<file path="config.mk">
export PLATFORM = ihp-sg13g2
export DESIGN_NAME = rr_handshake_arbiter4
export DESIGN_NICKNAME = d
export VERILOG_FILES = /design/src/rtl/rr_handshake_arbiter4.sv
export SDC_FILE = /design/constraint.sdc
export NUM_CORES = 1
export LEC_CHECK = 0
export BUFFER_PORTS_ARGS = -buffer_cell sg13g2_buf_2
export CAP_MARGIN = 20
export CORE_UTILIZATION = 47
export CTS_CLUSTER_DIAMETER = 50
export DETAILED_ROUTE_END_ITERATION = 6
export GPL_ROUTABILITY_DRIVEN = 0
export HOLD_SLACK_MARGIN = 0.05
export PLACE_DENSITY = 0.79
export SKIP_CTS_REPAIR_TIMING = 1
export SYNTH_ARGS = -nofsm -noshare
export SYNTH_HDL_FRONTEND = slang
export SYNTH_SLANG_ARGS = --single-unit
</file>
<file path="constraint.sdc">
create_clock -name clk_i -period 1.1 [get_ports clk_i]
set_input_delay 0.22 -clock clk_i [delete_from_list [all_inputs] [get_ports clk_i]]
set_output_delay 0.22 -clock clk_i [all_outputs]
set_load 0.005 [all_outputs]
</file>
<file path="src/rtl/rr_handshake_arbiter4.sv">
// rtl/rr_handshake_arbiter4.sv - four-input round-robin arbiter with 4-phase handshakes on every port
module rr_handshake_arbiter4 #(
    parameter int N           = 32,
    parameter int SYNC_STAGES = 2
) (
    input  logic         clk_i,
    input  logic         rst_ni,
    input  logic         in_a_req_i,
    input  logic         in_b_req_i,
    input  logic         in_c_req_i,
    input  logic         in_d_req_i,
    input  logic [N-1:0] in_a_data_i,
    input  logic [N-1:0] in_b_data_i,
    input  logic [N-1:0] in_c_data_i,
    input  logic [N-1:0] in_d_data_i,
    output logic         in_a_ack_o,
    output logic         in_b_ack_o,
    output logic         in_c_ack_o,
    output logic         in_d_ack_o,
    output logic         out_req_o,
    output logic [N-1:0] out_data_o,
    input  logic         out_ack_i,
    output logic [1:0]   grant_o,
    output logic         busy_o
);

    typedef enum logic [1:0] {IDLE, OUT_REQ, OUT_RTZ, IN_ACK} state_t;

    state_t         state_q;
    logic [3:0]     ack_q;
    logic           out_req_q;
    logic [N-1:0]   out_data_q;
    logic [1:0]     grant_q;

    logic [4:0]     raw_in;
    logic [4:0]     sync_s;
    logic [3:0]     req_s;
    logic           out_ack_s;
    logic [N-1:0]   in_data [4];

    logic           pick_valid_d;
    logic [1:0]     pick_idx_d;
    logic [1:0]     cand;

    assign raw_in = {out_ack_i, in_d_req_i, in_c_req_i, in_b_req_i, in_a_req_i};

    generate
        if (SYNC_STAGES == 0) begin : g_nosync
            assign sync_s = raw_in;
        end else begin : g_sync
            logic [SYNC_STAGES-1:0][4:0] sync_q;
            always_ff @(posedge clk_i or negedge rst_ni) begin
                if (!rst_ni) begin
                    sync_q <= '0;
                end else begin
                    sync_q[0] <= raw_in;
                    for (int i = 1; i < SYNC_STAGES; i++) begin
                        sync_q[i] <= sync_q[i-1];
                    end
                end
            end
            assign sync_s = sync_q[SYNC_STAGES-1];
        end
    endgenerate

    assign req_s     = sync_s[3:0];
    assign out_ack_s = sync_s[4];

    assign in_data[0] = in_a_data_i;
    assign in_data[1] = in_b_data_i;
    assign in_data[2] = in_c_data_i;
    assign in_data[3] = in_d_data_i;

    // grant_q doubles as the round-robin pointer: search starts just after the last winner
    always_comb begin
        pick_valid_d = 1'b0;
        pick_idx_d   = grant_q;
        cand         = '0;
        for (int i = 1; i <= 4; i++) begin
            cand = grant_q + 2'(i);
            if (!pick_valid_d && req_s[cand]) begin
                pick_valid_d = 1'b1;
                pick_idx_d   = cand;
            end
        end
    end

    always_ff @(posedge clk_i or negedge rst_ni) begin
        if (!rst_ni) begin
            state_q    <= IDLE;
            ack_q      <= '0;
            out_req_q  <= 1'b0;
            out_data_q <= '0;
            grant_q    <= 2'd3;
        end else begin
            case (state_q)
                IDLE: begin
                    if (pick_valid_d) begin
                        out_data_q <= in_data[pick_idx_d];
                        grant_q    <= pick_idx_d;
                        out_req_q  <= 1'b1;
                        state_q    <= OUT_REQ;
                    end
                end
                OUT_REQ: begin
                    if (out_ack_s) begin
                        out_req_q <= 1'b0;
                        state_q   <= OUT_RTZ;
                    end
                end
                OUT_RTZ: begin
                    if (!out_ack_s) begin
                        ack_q[grant_q] <= 1'b1;
                        state_q        <= IN_ACK;
                    end
                end
                IN_ACK: begin
                    if (!req_s[grant_q]) begin
                        ack_q[grant_q] <= 1'b0;
                        state_q        <= IDLE;
                    end
                end
                default: state_q <= IDLE;
            endcase
        end
    end

    assign in_a_ack_o = ack_q[0];
    assign in_b_ack_o = ack_q[1];
    assign in_c_ack_o = ack_q[2];
    assign in_d_ack_o = ack_q[3];
    assign out_req_o  = out_req_q;
    assign out_data_o = out_data_q;
    assign grant_o    = grant_q;
    assign busy_o     = (state_q != IDLE);

endmodule

</file>
-- Word-level counts from Yosys, hierarchy flattened
Cells that the tools add are included.
- bitwise operators: 4
- reductions and logical operators: 15
- $add $sub $neg: 3
- eq/ne operators: 7
- mux-type cells: 32
- magnitude comparators: 6
- operators by type and width (kind ; number):
    $bmux 32 s2 ; 1
    $mux 32 ; 2
    $mux 2 ; 8
    $lt 2x3->1 const B ; 4
    $mux 1 ; 11
    $bmux 1 s2 ; 4
    $mux 4 ; 2
    $ne 2x2->1 const B ; 4
    $pmux 2 s4 ; 1
    $pmux 4 s2 ; 1
    $reduce_and 3->1 ; 2
    $reduce_bool 2->1 ; 3
    $add 2x2->2 const B ; 2
    $and 4x4->4 ; 1
    $eq 2x2->1 const B ; 2
    $logic_and 1x1->1 ; 4
    $not 4->4 ; 1
    $or 4x4->4 ; 1
    $reduce_and 4->1 ; 1
    $ge 3x3->1 const B ; 1
    $logic_not 1->1 ; 3
    $not 2->3 ; 1
    $add 2x1->2 const B ; 1
    $demux 1 s2 ; 1
    other kinds (5) ; 5
- output and inout port bits: 40
- flip-flop bits (word level): 51
- word-level logic and storage cells: 74
- input port bits: 135

-- Longest topological paths before layout
Gate-level depths: netlist of the first run.
- depth after elaboration: 17
- depth in mapped cells: 9
- gate-level depth less buffers: 5

-- Worst setup path before layout of the first run
OpenSTA, ideal clock, no wires.
- path kind: flip-flop to flip-flop
- start: register grant_q[1] (netlist: grant_o[1])
- end: register out_data_q[10] (netlist: out_data_o[10])
- arrival time: 1.051 ns
- path buffers: 4
- stages on the path, launching flop included: 10
- setup time: 0.133 ns
- required time: 0.967 ns
- clock period less this slack: 1.183 ns
- setup slack: -0.083 ns
- cells stage by stage: dfrbpq_1 mux2_1 buf_2 and2_1 buf_4 nor3_2 buf_8 buf_8 or3_1 nand4_1
- cells in the longest elaborated chain, start to end: 17
- elaborated cells on any way between the ends: 30
- classes of those cells: add/sub: 3; mux: 19; bitwise: 1; reduce/logical: 7
- ends and longest elaborated chain (what ; RTL line ; text):
    from (decl) ; 33 ; logic [1:0] grant_q;
    from (signal assigned) ; 100 ; grant_q <= pick_idx_d;
    $add 2x1->2 ; 80 ; cand = grant_q + 2'(i);
    $bmux 1 s2 ; 81 ; if (!pick_valid_d && req_s[cand]) begin
    $mux 1 (not written as such) ; 81 ;
    $mux 1 ; 81 ;
    $logic_not 1->1 ; 81 ;
    $logic_and 1x1->1 ; 81 ;
    $mux 1 ; 81 ;
    $logic_not 1->1 ; 81 ;
    $logic_and 1x1->1 ; 81 ;
    $mux 1 ; 81 ;
    $logic_not 1->1 ; 81 ;
    $logic_and 1x1->1 ; 81 ;
    $mux 2 ; 81 ;
    $not 2->3 (not written as such) ; 99 ; out_data_q <= in_data[pick_idx_d];
    $bmux 32 s2 ; 99 ;
    $mux 32 (not written as such) (2 in a row) ; 99 ;
    to (signal assigned) ; 99 ;
    to (decl) ; 32 ; logic [N-1:0] out_data_q;
Several ways; a longest one is shown, not always the timed one. The select of a mux whose other input is x is not followed.
A chain may end at the register's enable or synchronous reset.

-- Final worst setup path of the first run
- start: register grant_q[1] (netlist: grant_o[1])
- end: register out_data_q[16] (netlist: out_data_o[16])
The elaborated chain is that of the path after synthesis.

==> reports/metrics.cfg, run 1 <==
[power]
combPwrFrac_pct = 56.9
leakagePower_nw = 393.0
finalPower_mw = 10.64
switching_share_pct = 35.36
powerDensity_nw_per_um2 = 975.4
p_clk_share_pct = 7.2
pwr-share-seq_pct = 35.9
ir_drop_v = 0.02480
net-switching-power_mw = 3.761
internal_power_mw = 6.875

[timing]
fin_crit_sh_pct = 115.2
slew_headroom_pct = 88.81
fmax_ghz = 0.7894
setup_viol = 37
slew_violations = 0
drv_fanout = 0
rsz0062_at_grt = yes
finalCriticalPeriod_ns = 1.267
fin_skew_ns = 0.01301
setup_slack_ns = -0.1668
worst_pin_slew_ns = 0.2807
hold_violations = 0
hold_ws_ns = 0.1745

[setup_path]
start_kind = flip-flop
reg2regPathDepth = 8
crit_buf_inv = 3
r2r_start = grant_o[1]$_DFFE_PN1P_
crit_family = simple AND/OR/NAND/NOR gates
r2r_setup_slack_ns = -0.17
critical_path_depth = 8
cp_max_fo = 7
max_stage_delay_ns = 0.22
rr_endpoint = out_data_o[16]$_DFFE_PN0P_
cp-end-kind = flip-flop
crit_chain = buf_2 > nand3_1 > nand3_1 > buf_2 > buf_4 > nand4_1 > or2_1 > nand4_1
cp_slowest_cell = dfrbpq_2
arrival_ns = 1.38
path_class = flip-flop to flip-flop
required_ns = 1.22

[status]
status = finished, violations left
violations = negative setup slack

[placement]
place_ws_ns = -0.1524
port_buffers = 174
hpwl_um = 20190
place_inst = 848
placed_area_um2 = 10170

[yosys]
synthSimpleGateAreaFrac_pct = 44.79
synth-seq-cells = 51
avgSynthCellArea_um2 = 12.93
synth_comb_area_leader = simple AND/OR/NAND/NOR gates
synth_compound_area_share_pct = 9.099
synthCells = 597
ys_seq_area_share_pct = 32.38
syn_area_um2 = 7717
synthXorXnorAreaFrac_pct = 0
synth_warnings = 1
ys_types = 28
synth-main-ff-cell = dfrbpq_1
synth_fp_nets = 732
synth.area.mux_share_pct = 1.669

[cells_and_area]
fin_nets = 1011
antenna_cells = 0
drive_gt1_share_pct = 35.27
stdcell_count = 879
area_delta_synth_final_pct = 41.31
final_design_area_no_fill_um2 = 10900

[worst_hold_path]
hold_path.class = primary input to asynchronous set/reset pin

[global_routing]
grt_overflow = 0
grt_start_max_net_pins = 9
grt_pass1_vias = 5387
grt_pass1_wl_um = 36860
track_usage_pct = 12.11
antenna_found_initial = 0

[floorplan]
rows = 33
taps = 0
ios = 175
start_util_pct = 48.45
die_h_um = 163.1
die-area_um2 = 26610
core-area_um2 = 15930
fp.dieW_um = 163.1

[route]
drtAntennaViolNets = 0
wire_per_inst_um = 28.61
vias_per_cell = 6.542
drt_first_pass_iters = 5
vias = 5750
drc = 0
drtIter0Drc = 481
wl_um = 25150

[clock_tree]
clkLatencyLatePin_ns = 0.24
clock-root-buffer = buf_4
h-tree-depth = 3
clk_pin_slew_ns = 0.06
cts_made_buffers = 9
cts_buffer_depth = 2
cts_tree = built
cts_sinks = 51

[flow_run]
drv_cap = 0

through the flow:
stage,util [%],setup TNS [ns]
floorplan,-,-1.411
global placement,63.85,-1.870
detailed placement,63.85,-3.650
CTS,64.84,-4.417
global route,68.47,-6.538
finish,68.47,-4.349
sequential cells by signal, summed over array words and instances (netlist names):
| signal | cells |
|---|---|
| ack_q | 4 |
| g_sync.sync_q | 5 |
| grant_o | 2 |
| out_data_o | 32 |
| out_req_o | 1 |
| state_q | 2 |
| sync_s | 5 |
routing by layer:
layer | routed length, µm | GRT usage [%]
Metal5 | 15 | 0
Metal4 | 1508 | 0.4137
Metal3 | 11320 | 19.12
Metal2 | 12310 | 30.14
cell usage after synthesis (all sizes together), types with 4 or more instances:
cell / count / area [µm²]
a21oi: 4 / 41.73
buf: 74 / 727.6
dfrbpq: 51 / 2498
inv: 37 / 203.2
mux2: 5 / 90.72
nand2: 58 / 420.9
nand3: 66 / 598.8
nand4: 107 / 1165
nor2: 8 / 65.32
nor2b: 33 / 299.4
nor3: 7 / 78.02
nor4: 33 / 370.1
o21ai: 70 / 635.0
or2: 15 / 136.1
or3: 22 / 279.4
power by group through the flow:
stage	Combinational (mW)	Clock, mW	Sequential [mW]
after floorplan	2.99	0	3.78
after global placement	5.11	0	3.81
after detailed placement	5.29	0	3.83
after CTS	5.30	0.776	3.80
after global routing	6.49	0.856	3.87
final	6.05	0.771	3.82
cells by family after synthesis:
kind of cell           count (synthesis)
buffers and inverters                111
AOI/OAI and AO/OA                     76
and+or+nand+nor                      353
muxes                                  6
DFF                                   51
cell type report:
class	count	area (µm²)
Clock inverter	5	27.22
Multi-Input combinational cell	435	4385
Inverter	37	205.0
Clock buffer	9	130.6
Sequential cell	51	2508
Timing Repair Buffer	342	3649
Fill cell	827	5022
worst register-to-register path, stage delays in order, from the launching register on:
cell	delay, ns
dfrbpq_2	0.22
buf_2	0.11
nand3_1	0.14
nand3_1	0.10
buf_2	0.13
buf_4	0.13
nand4_1	0.15
or2_1	0.13
nand4_1	0.04
cell usage in the layout, fill, tap and decap left out, types with 3 or more instances in the layout:
cell type,netlist,routed
buf_1,48,65
buf_2,13,218
buf_4,5,31
buf_8,8,30
dfrbpq_1,51,46
dfrbpq_2,0,5
dlygate4sd3_1,0,5
inv_1,36,40
mux2_1,5,5
nand2_1,58,56
nand3_1,66,66
nand4_1,107,107
nor2_1,6,5
nor2_2,2,3
nor2b_1,33,33
nor3_2,2,5
nor4_1,32,27
nor4_2,1,6
o21ai_1,70,70
or2_1,15,14
or3_1,22,22
worst max-delay path by stage:
| stage | startpoint | end | slack, ns |
|---|---|---|---|
| finish | grant_o[1]$_DFFE_PN1P_ | out_data_o[16]$_DFFE_PN0P_ | -0.17 |
| detailed placement | sync_s[0]$_DFF_PN0_ | out_data_o[8]$_DFFE_PN0P_ | -0.15 |
| floorplan | grant_o[1]$_DFFE_PN1P_ | out_data_o[10]$_DFFE_PN0P_ | -0.05 |
| global route | grant_o[1]$_DFFE_PN1P_ | out_data_o[1]$_DFFE_PN0P_ | -0.23 |
| CTS | sync_s[0]$_DFF_PN0_ | out_data_o[8]$_DFFE_PN0P_ | -0.17 |
| global placement | sync_s[2]$_DFF_PN0_ | out_data_o[5]$_DFFE_PN0P_ | -0.09 |
No activity file was read; power rests on OpenSTA's default activity.
==> run 2: changes to the inputs <==
--- a/config.mk
+++ b/config.mk
@@ -5,14 +5,15 @@
 export SDC_FILE = /design/constraint.sdc
 export NUM_CORES = 1
 export LEC_CHECK = 0
+export ABC_AREA = 1
 export BUFFER_PORTS_ARGS = -buffer_cell sg13g2_buf_2
 export CAP_MARGIN = 20
-export CORE_UTILIZATION = 47
+export CORE_UTILIZATION = 45
 export CTS_CLUSTER_DIAMETER = 50
 export DETAILED_ROUTE_END_ITERATION = 6
 export GPL_ROUTABILITY_DRIVEN = 0
 export HOLD_SLACK_MARGIN = 0.05
-export PLACE_DENSITY = 0.79
+export PLACE_DENSITY = 0.8
 export SKIP_CTS_REPAIR_TIMING = 1
 export SYNTH_ARGS = -nofsm -noshare
 export SYNTH_HDL_FRONTEND = slang
==> reports/metrics.cfg, run 2 <==
[global_routing]
track_usage_pct = 9.368  ; -2.7 points
antenna_found_initial = 0  ; unchanged
grt_pass1_vias = 3839  ; -29%
grt_start_max_net_pins = 9  ; unchanged
grt_pass1_wl_um = 25100  ; -32%
grt_overflow = 0  ; unchanged

[setup_path]
cp-end-kind = flip-flop
required_ns = 1.22  ; about the same
arrival_ns = 1.59  ; +0.21 ns
reg2regPathDepth = 15  ; +7
cp_max_fo = 8  ; +1
start_kind = flip-flop
r2r_setup_slack_ns = -0.37  ; -0.20 ns
rr_endpoint = out_data_o[0]$_DFFE_PN0P_
r2r_start = grant_o[0]$_DFFE_PN1P_
path_class = flip-flop to flip-flop

[cells_and_area]
drive_gt1_share_pct = 40.39  ; +5.1 points
largest_register_ffs = 32  ; unchanged
fin_nets = 848  ; -16%
antenna_cells = 0  ; unchanged
postLayoutCoreUtil_pct = 66.94  ; -1.5 points
final_common_cell = buf_2
area_delta_synth_final_pct = 42.20
layout_common_cells = buf_2, nand2_1, nand3_1

[yosys]
synthXorXnorAreaFrac_pct = 0.9249  ; +0.92 points
synth.area.top_cells = dfrbpq_1, nand3_1, nand2_1
ys_seq_area_share_pct = 39.80  ; +7.4 points
synthSimpleGateAreaFrac_pct = 43.99  ; -0.80 points
ys_types = 27  ; -3.6%
yosysMostFrequentCell = nand2_1
synth-seq-cells = 51  ; unchanged
yosys.area.top_type_share_pct = 39.80  ; +7.4 points
synth_fp_nets = 595  ; -19%
synth_warnings = 1  ; unchanged
synth.area.mux_share_pct = 0  ; -1.7 points
synthCells = 460  ; -23%
synth-main-ff-cell = dfrbpq_1
syn_area_um2 = 6278  ; -19%
synth_comb_area_leader = simple AND/OR/NAND/NOR gates
synth_compound_area_share_pct = 4.075  ; -5.0 points
yosys-top-cells-count = nand2_1, nand3_1, nand2b_1
yosys.area.top_type = dfrbpq_1
avgSynthCellArea_um2 = 13.65  ; +5.6%

[timing]
slew_violations = 0  ; unchanged
fin_skew_ns = 0.008185  ; -0.004823 ns
drv_fanout = 0  ; unchanged
worst_pin_slew_ns = 0.2024  ; -0.07833 ns
fin_crit_sh_pct = 133.7  ; +19 points
slew_headroom_pct = 91.93  ; +3.1 points
fmax_ghz = 0.6797  ; -14%
finalCriticalPeriod_ns = 1.471  ; +0.2044 ns
setup_slack_ns = -0.3711  ; -0.2044 ns
hold_violations = 0  ; unchanged
rsz0062_at_grt = yes
setup_viol = 41  ; +11%

[clock_tree]
cts_buffer_depth = 2  ; unchanged
cts_made_buffers = 9  ; unchanged
h-tree-depth = 3  ; unchanged
cts_sinks = 51  ; unchanged
clk_pin_slew_ns = 0.05  ; about the same
clkLatencyLatePin_ns = 0.23  ; about the same
clock-root-buffer = buf_4
cts_tree = built

[worst_hold_path]
holdPathStages = 0
worstHoldStart = g_sync.sync_q[1]$_DFF_PN0_
whs_endpoint = sync_s[1]$_DFF_PN0_
hold_path.class = flip-flop to flip-flop

[floorplan]
fp.dieW_um = 153.1  ; -6.1%
taps = 0  ; unchanged
rows = 30  ; -9.1%
die-area_um2 = 23440  ; -12%
die_h_um = 153.1  ; -6.1%
core-area_um2 = 13340  ; -16%
start_util_pct = 47.07  ; -1.4 points
ios = 175  ; unchanged

[route]
wl_um = 16970  ; -33%
wire_per_inst_um = 23.64  ; -17%
vias = 3755  ; -35%
drc = 0  ; unchanged
drtIter0Drc = 265  ; -45%
drt_first_pass_iters = 4  ; -1
drtAntennaViolNets = 0  ; unchanged
vias_per_cell = 5.230  ; -20%

[flow_run]
drv_cap = 0  ; unchanged

[status]
violations = negative setup slack
status = finished, violations left

[placement]
hpwl_um = 14180  ; -30%
port_buffers = 174  ; unchanged

==> run 2: cell count changes in the layout (fill, tap and decap cells not counted), moves of 25 or more <==
cell / delta
nand2b_1: +76
nand2_1: +42
nand4_1: -107
buf_1: -31
nor4_1: -27
o21ai_1: -48
nand3_1: +25
nor2b_1: -32
==> run 2: layout make-up <==
cell class,instances,area (µm²)
clock buffers,11,145.2
clock inverters,5,27.22
fillers,695,4409
inverters,39,234.1
multi-input cells,345,3124
flip-flops and latches,51,2500
repair buffers,267,2896
==> run 2: cells by family after synthesis <==
group           after synthesis
simple gates                314
xor+xnor                      4
buf+inv                      64
compound gates               27
flops                        51
==> run 2: worst max-delay path: stages (launching register included) <==
cell	delay, ns
dfrbpq_2	0.25
buf_2	0.11
xnor2_1	0.12
nand2_2	0.08
nand2_2	0.05
inv_2	0.04
o21ai_1	0.07
nand2_1	0.10
nand2_2	0.07
buf_8	0.10
buf_1	0.09
buf_2	0.09
nand2_2	0.04
o21ai_1	0.04
nand2_1	0.08
nand3_1	0.04
==> run 2: how the worst max path moves through the flow <==
stage	start	to	slack, ns	depth (start not counted)
after detailed placement	grant_o[0]$_DFFE_PN1P_	out_data_o[6]$_DFFE_PN0P_	-0.43	13
after floorplan	grant_o[0]$_DFFE_PN1P_	out_data_o[25]$_DFFE_PN0P_	-0.18	12
after global placement	grant_o[0]$_DFFE_PN1P_	out_data_o[23]$_DFFE_PN0P_	-0.35	12
after CTS	grant_o[0]$_DFFE_PN1P_	out_data_o[6]$_DFFE_PN0P_	-0.44	13
after global routing	grant_o[0]$_DFFE_PN1P_	out_data_o[0]$_DFFE_PN0P_	-0.48	15
final	grant_o[0]$_DFFE_PN1P_	out_data_o[0]$_DFFE_PN0P_	-0.37	15
==> run 2: per-stage QoR <==
step / area, µm² / cells / setup WS [ns] / setup TNS, ns / hold WS, ns
after floorplan: 6301 / 460 / -0.1782 / -5.802 / 0.1836
after CTS: 8321 / 702 / -0.4424 / -13.58 / 0.05608
final: 8927 / 718 / -0.3711 / -11.87 / 0.1973
after detailed placement: 8148 / 686 / -0.4253 / -12.93 / 0.1845
after global routing: 8927 / 718 / -0.4781 / -16.12 / 0.2054
after global placement: 8134 / 684 / -0.3494 / -9.953 / 0.1848
==> run 2: layer usage <==
metal   vias up  global-route usage, %  wire length, µm
Metal1     2008                      -                -
Metal2     1662                  22.78             8645
Metal4        2                      0              511
Metal3       83                  15.52             7815
Metal5        -                      0                1
Power of run 2 is left out: the tool's default activity adds up to more than one toggle a clock period on the data nets, which glitch-free logic cannot reach.
==> run 3: changes to the inputs <==
--- a/config.mk
+++ b/config.mk
@@ -8,12 +8,12 @@
 export ABC_AREA = 1
 export BUFFER_PORTS_ARGS = -buffer_cell sg13g2_buf_2
 export CAP_MARGIN = 20
-export CORE_UTILIZATION = 45
+export CORE_UTILIZATION = 25
 export CTS_CLUSTER_DIAMETER = 50
 export DETAILED_ROUTE_END_ITERATION = 6
 export GPL_ROUTABILITY_DRIVEN = 0
 export HOLD_SLACK_MARGIN = 0.05
-export PLACE_DENSITY = 0.8
+export PLACE_DENSITY = 0.49
 export SKIP_CTS_REPAIR_TIMING = 1
 export SYNTH_ARGS = -nofsm -noshare
 export SYNTH_HDL_FRONTEND = slang
==> reports/metrics.cfg, run 3 (synthesis gave the netlist of run 2 again) <==
[status]
status = finished, violations left
violations = negative setup slack

[setup_path]
path_class = flip-flop to flip-flop
cp-end-kind = flip-flop
arrival_ns = 1.50  ; -0.09 ns
cp_slowest_cell = dfrbpq_2
max_stage_delay_ns = 0.23  ; -0.02 ns
reg2regPathDepth = 15  ; unchanged
crit_chain = buf_2 > nand2_2 > nand2_2 > nand2_2 > nand2_2 > inv_2 > o21ai_1 > nand2_1 > nand2_2 > buf_8 > buf_16 > buf_16 > o21ai_1 > nand2_1 > nand3_1
crit_top_cell = nand2_2
crit_family = simple AND/OR/NAND/NOR gates
r2r_setup_slack_ns = -0.34  ; +0.03 ns
start_kind = flip-flop
rr_endpoint = out_data_o[28]$_DFFE_PN0P_
critical_path_depth = 15  ; unchanged
crit_buf_inv = 5  ; unchanged
r2r_start = grant_o[0]$_DFFE_PN1P_
required_ns = 1.16  ; -0.06 ns
cp_max_fo = 8  ; unchanged

[global_routing]
antenna_found_initial = 0  ; unchanged
grt_pass1_vias = 4011  ; +4.5%
grt_start_max_net_pins = 9  ; unchanged
grt_overflow = 0  ; unchanged
track_usage_pct = 6.369  ; -3.0 points
grt_pass1_wl_um = 26790  ; +6.7%

[route]
vias = 3640  ; -3.1%
wl_um = 18320  ; +8.0%
drc = 0  ; unchanged
drt_first_pass_iters = 4  ; unchanged
wire_per_inst_um = 25.52  ; +8.0%
drtAntennaViolNets = 0  ; unchanged
vias_per_cell = 5.070  ; -3.1%
drtIter0Drc = 118  ; -55%

[cells_and_area]
area_delta_synth_final_pct = 47.92
drive_gt1_share_pct = 42.06  ; +1.7 points
largest_register_ffs = 32  ; unchanged
final_design_area_no_fill_um2 = 9286  ; +4.0%
fin_nets = 850  ; +0.24%
final_common_cell = buf_2
layout_common_cells = buf_2, nand3_1, nand2_1
fillCellCount = 1635  ; +140%
antenna_cells = 0  ; unchanged

[worst_hold_path]
hold_path.class = primary input to flip-flop
whs_endpoint = g_sync.sync_q[2]$_DFF_PN0_
worstHoldStart = in_c_req_i
holdPathStages = 1  ; +1

[clock_tree]
cts_made_buffers = 9  ; unchanged
cts_buffer_depth = 2  ; unchanged
clkLatencyLatePin_ns = 0.17  ; -0.06 ns
cts_sinks = 51  ; unchanged
cts_tree = built
clock-root-buffer = buf_8
h-tree-depth = 3  ; unchanged
clk_pin_slew_ns = 0.03  ; -0.02 ns

[timing]
slew_violations = 0  ; unchanged
fin_skew_ns = 0.003879  ; -0.004306 ns
rsz0062_at_grt = yes
fmax_ghz = 0.6938  ; +2.1%
worst_pin_slew_ns = 0.1748  ; -0.02761 ns
setup_slack_ns = -0.3412  ; +0.02990 ns
finalCriticalPeriod_ns = 1.441  ; -0.02990 ns
drv_fanout = 0  ; unchanged
setup_viol = 41  ; unchanged
hold_violations = 0  ; unchanged
fin_crit_sh_pct = 131.0  ; -2.7 points
slew_headroom_pct = 93.03  ; +1.1 points

[floorplan]
core-area_um2 = 24470  ; +84%
taps = 0  ; unchanged
die-area_um2 = 37430  ; +60%
die_h_um = 193.5  ; +26%
fp.dieW_um = 193.5  ; +26%
rows = 41  ; +37%
ios = 175  ; unchanged
start_util_pct = 25.65  ; -21 points

[placement]
placed_area_um2 = 8295  ; +1.8%
hpwl_um = 15410  ; +8.7%
port_buffers = 174  ; unchanged

[flow_run]
drv_cap = 0  ; unchanged

[run 3: area by class of cell]
type / instances / area (µm²) / area share [%]
clock buffers: 9 / 212.3 / 2.286
clock inverters: 5 / 27.22 / 0.2931
inverters: 39 / 234.1 / 2.521
multi-input cells: 345 / 3157 / 34.00
flip-flops and latches: 51 / 2500 / 26.92
repair buffers: 269 / 3155 / 33.98
[run 3: how the worst max path moves through the flow]
stage,startpoint,endpoint,slack (ns)
6_report,grant_o[0]$_DFFE_PN1P_,out_data_o[28]$_DFFE_PN0P_,-0.34
5_1_grt,grant_o[0]$_DFFE_PN1P_,out_data_o[29]$_DFFE_PN0P_,-0.46
4_1_cts,grant_o[0]$_DFFE_PN1P_,out_data_o[28]$_DFFE_PN0P_,-0.74
3_5_place_dp,grant_o[0]$_DFFE_PN1P_,out_data_o[28]$_DFFE_PN0P_,-0.72
3_3_place_gp,grant_o[0]$_DFFE_PN1P_,out_data_o[20]$_DFFE_PN0P_,-0.36
2_1_floorplan,grant_o[0]$_DFFE_PN1P_,out_data_o[25]$_DFFE_PN0P_,-0.18
[run 3: metal layers]
layer	wire length, µm	vias up	GRT usage (%)
Metal5	0	-	0
Metal4	190	0	0.2141
Metal3	9152	35	12.06
Metal2	8982	1593	13.26
Metal1	-	2012	-
[run 3: through the flow]
step / setup TNS, ns / cells / utilization, % / setup WS, ns / hold WS [ns]
floorplan: -5.802 / 460 / - / -0.1782 / 0.1836
global placement: -10.90 / 684 / 33.84 / -0.3572 / 0.1861
detailed placement: -14.83 / 686 / 33.89 / -0.7172 / 0.1874
CTS: -15.49 / 700 / 34.87 / -0.7363 / 0.1156
global route: -15.56 / 718 / 37.94 / -0.4616 / 0.1112
finish: -11.14 / 718 / 37.94 / -0.3412 / 0.1337
Power of run 3 is left out for the same reason.
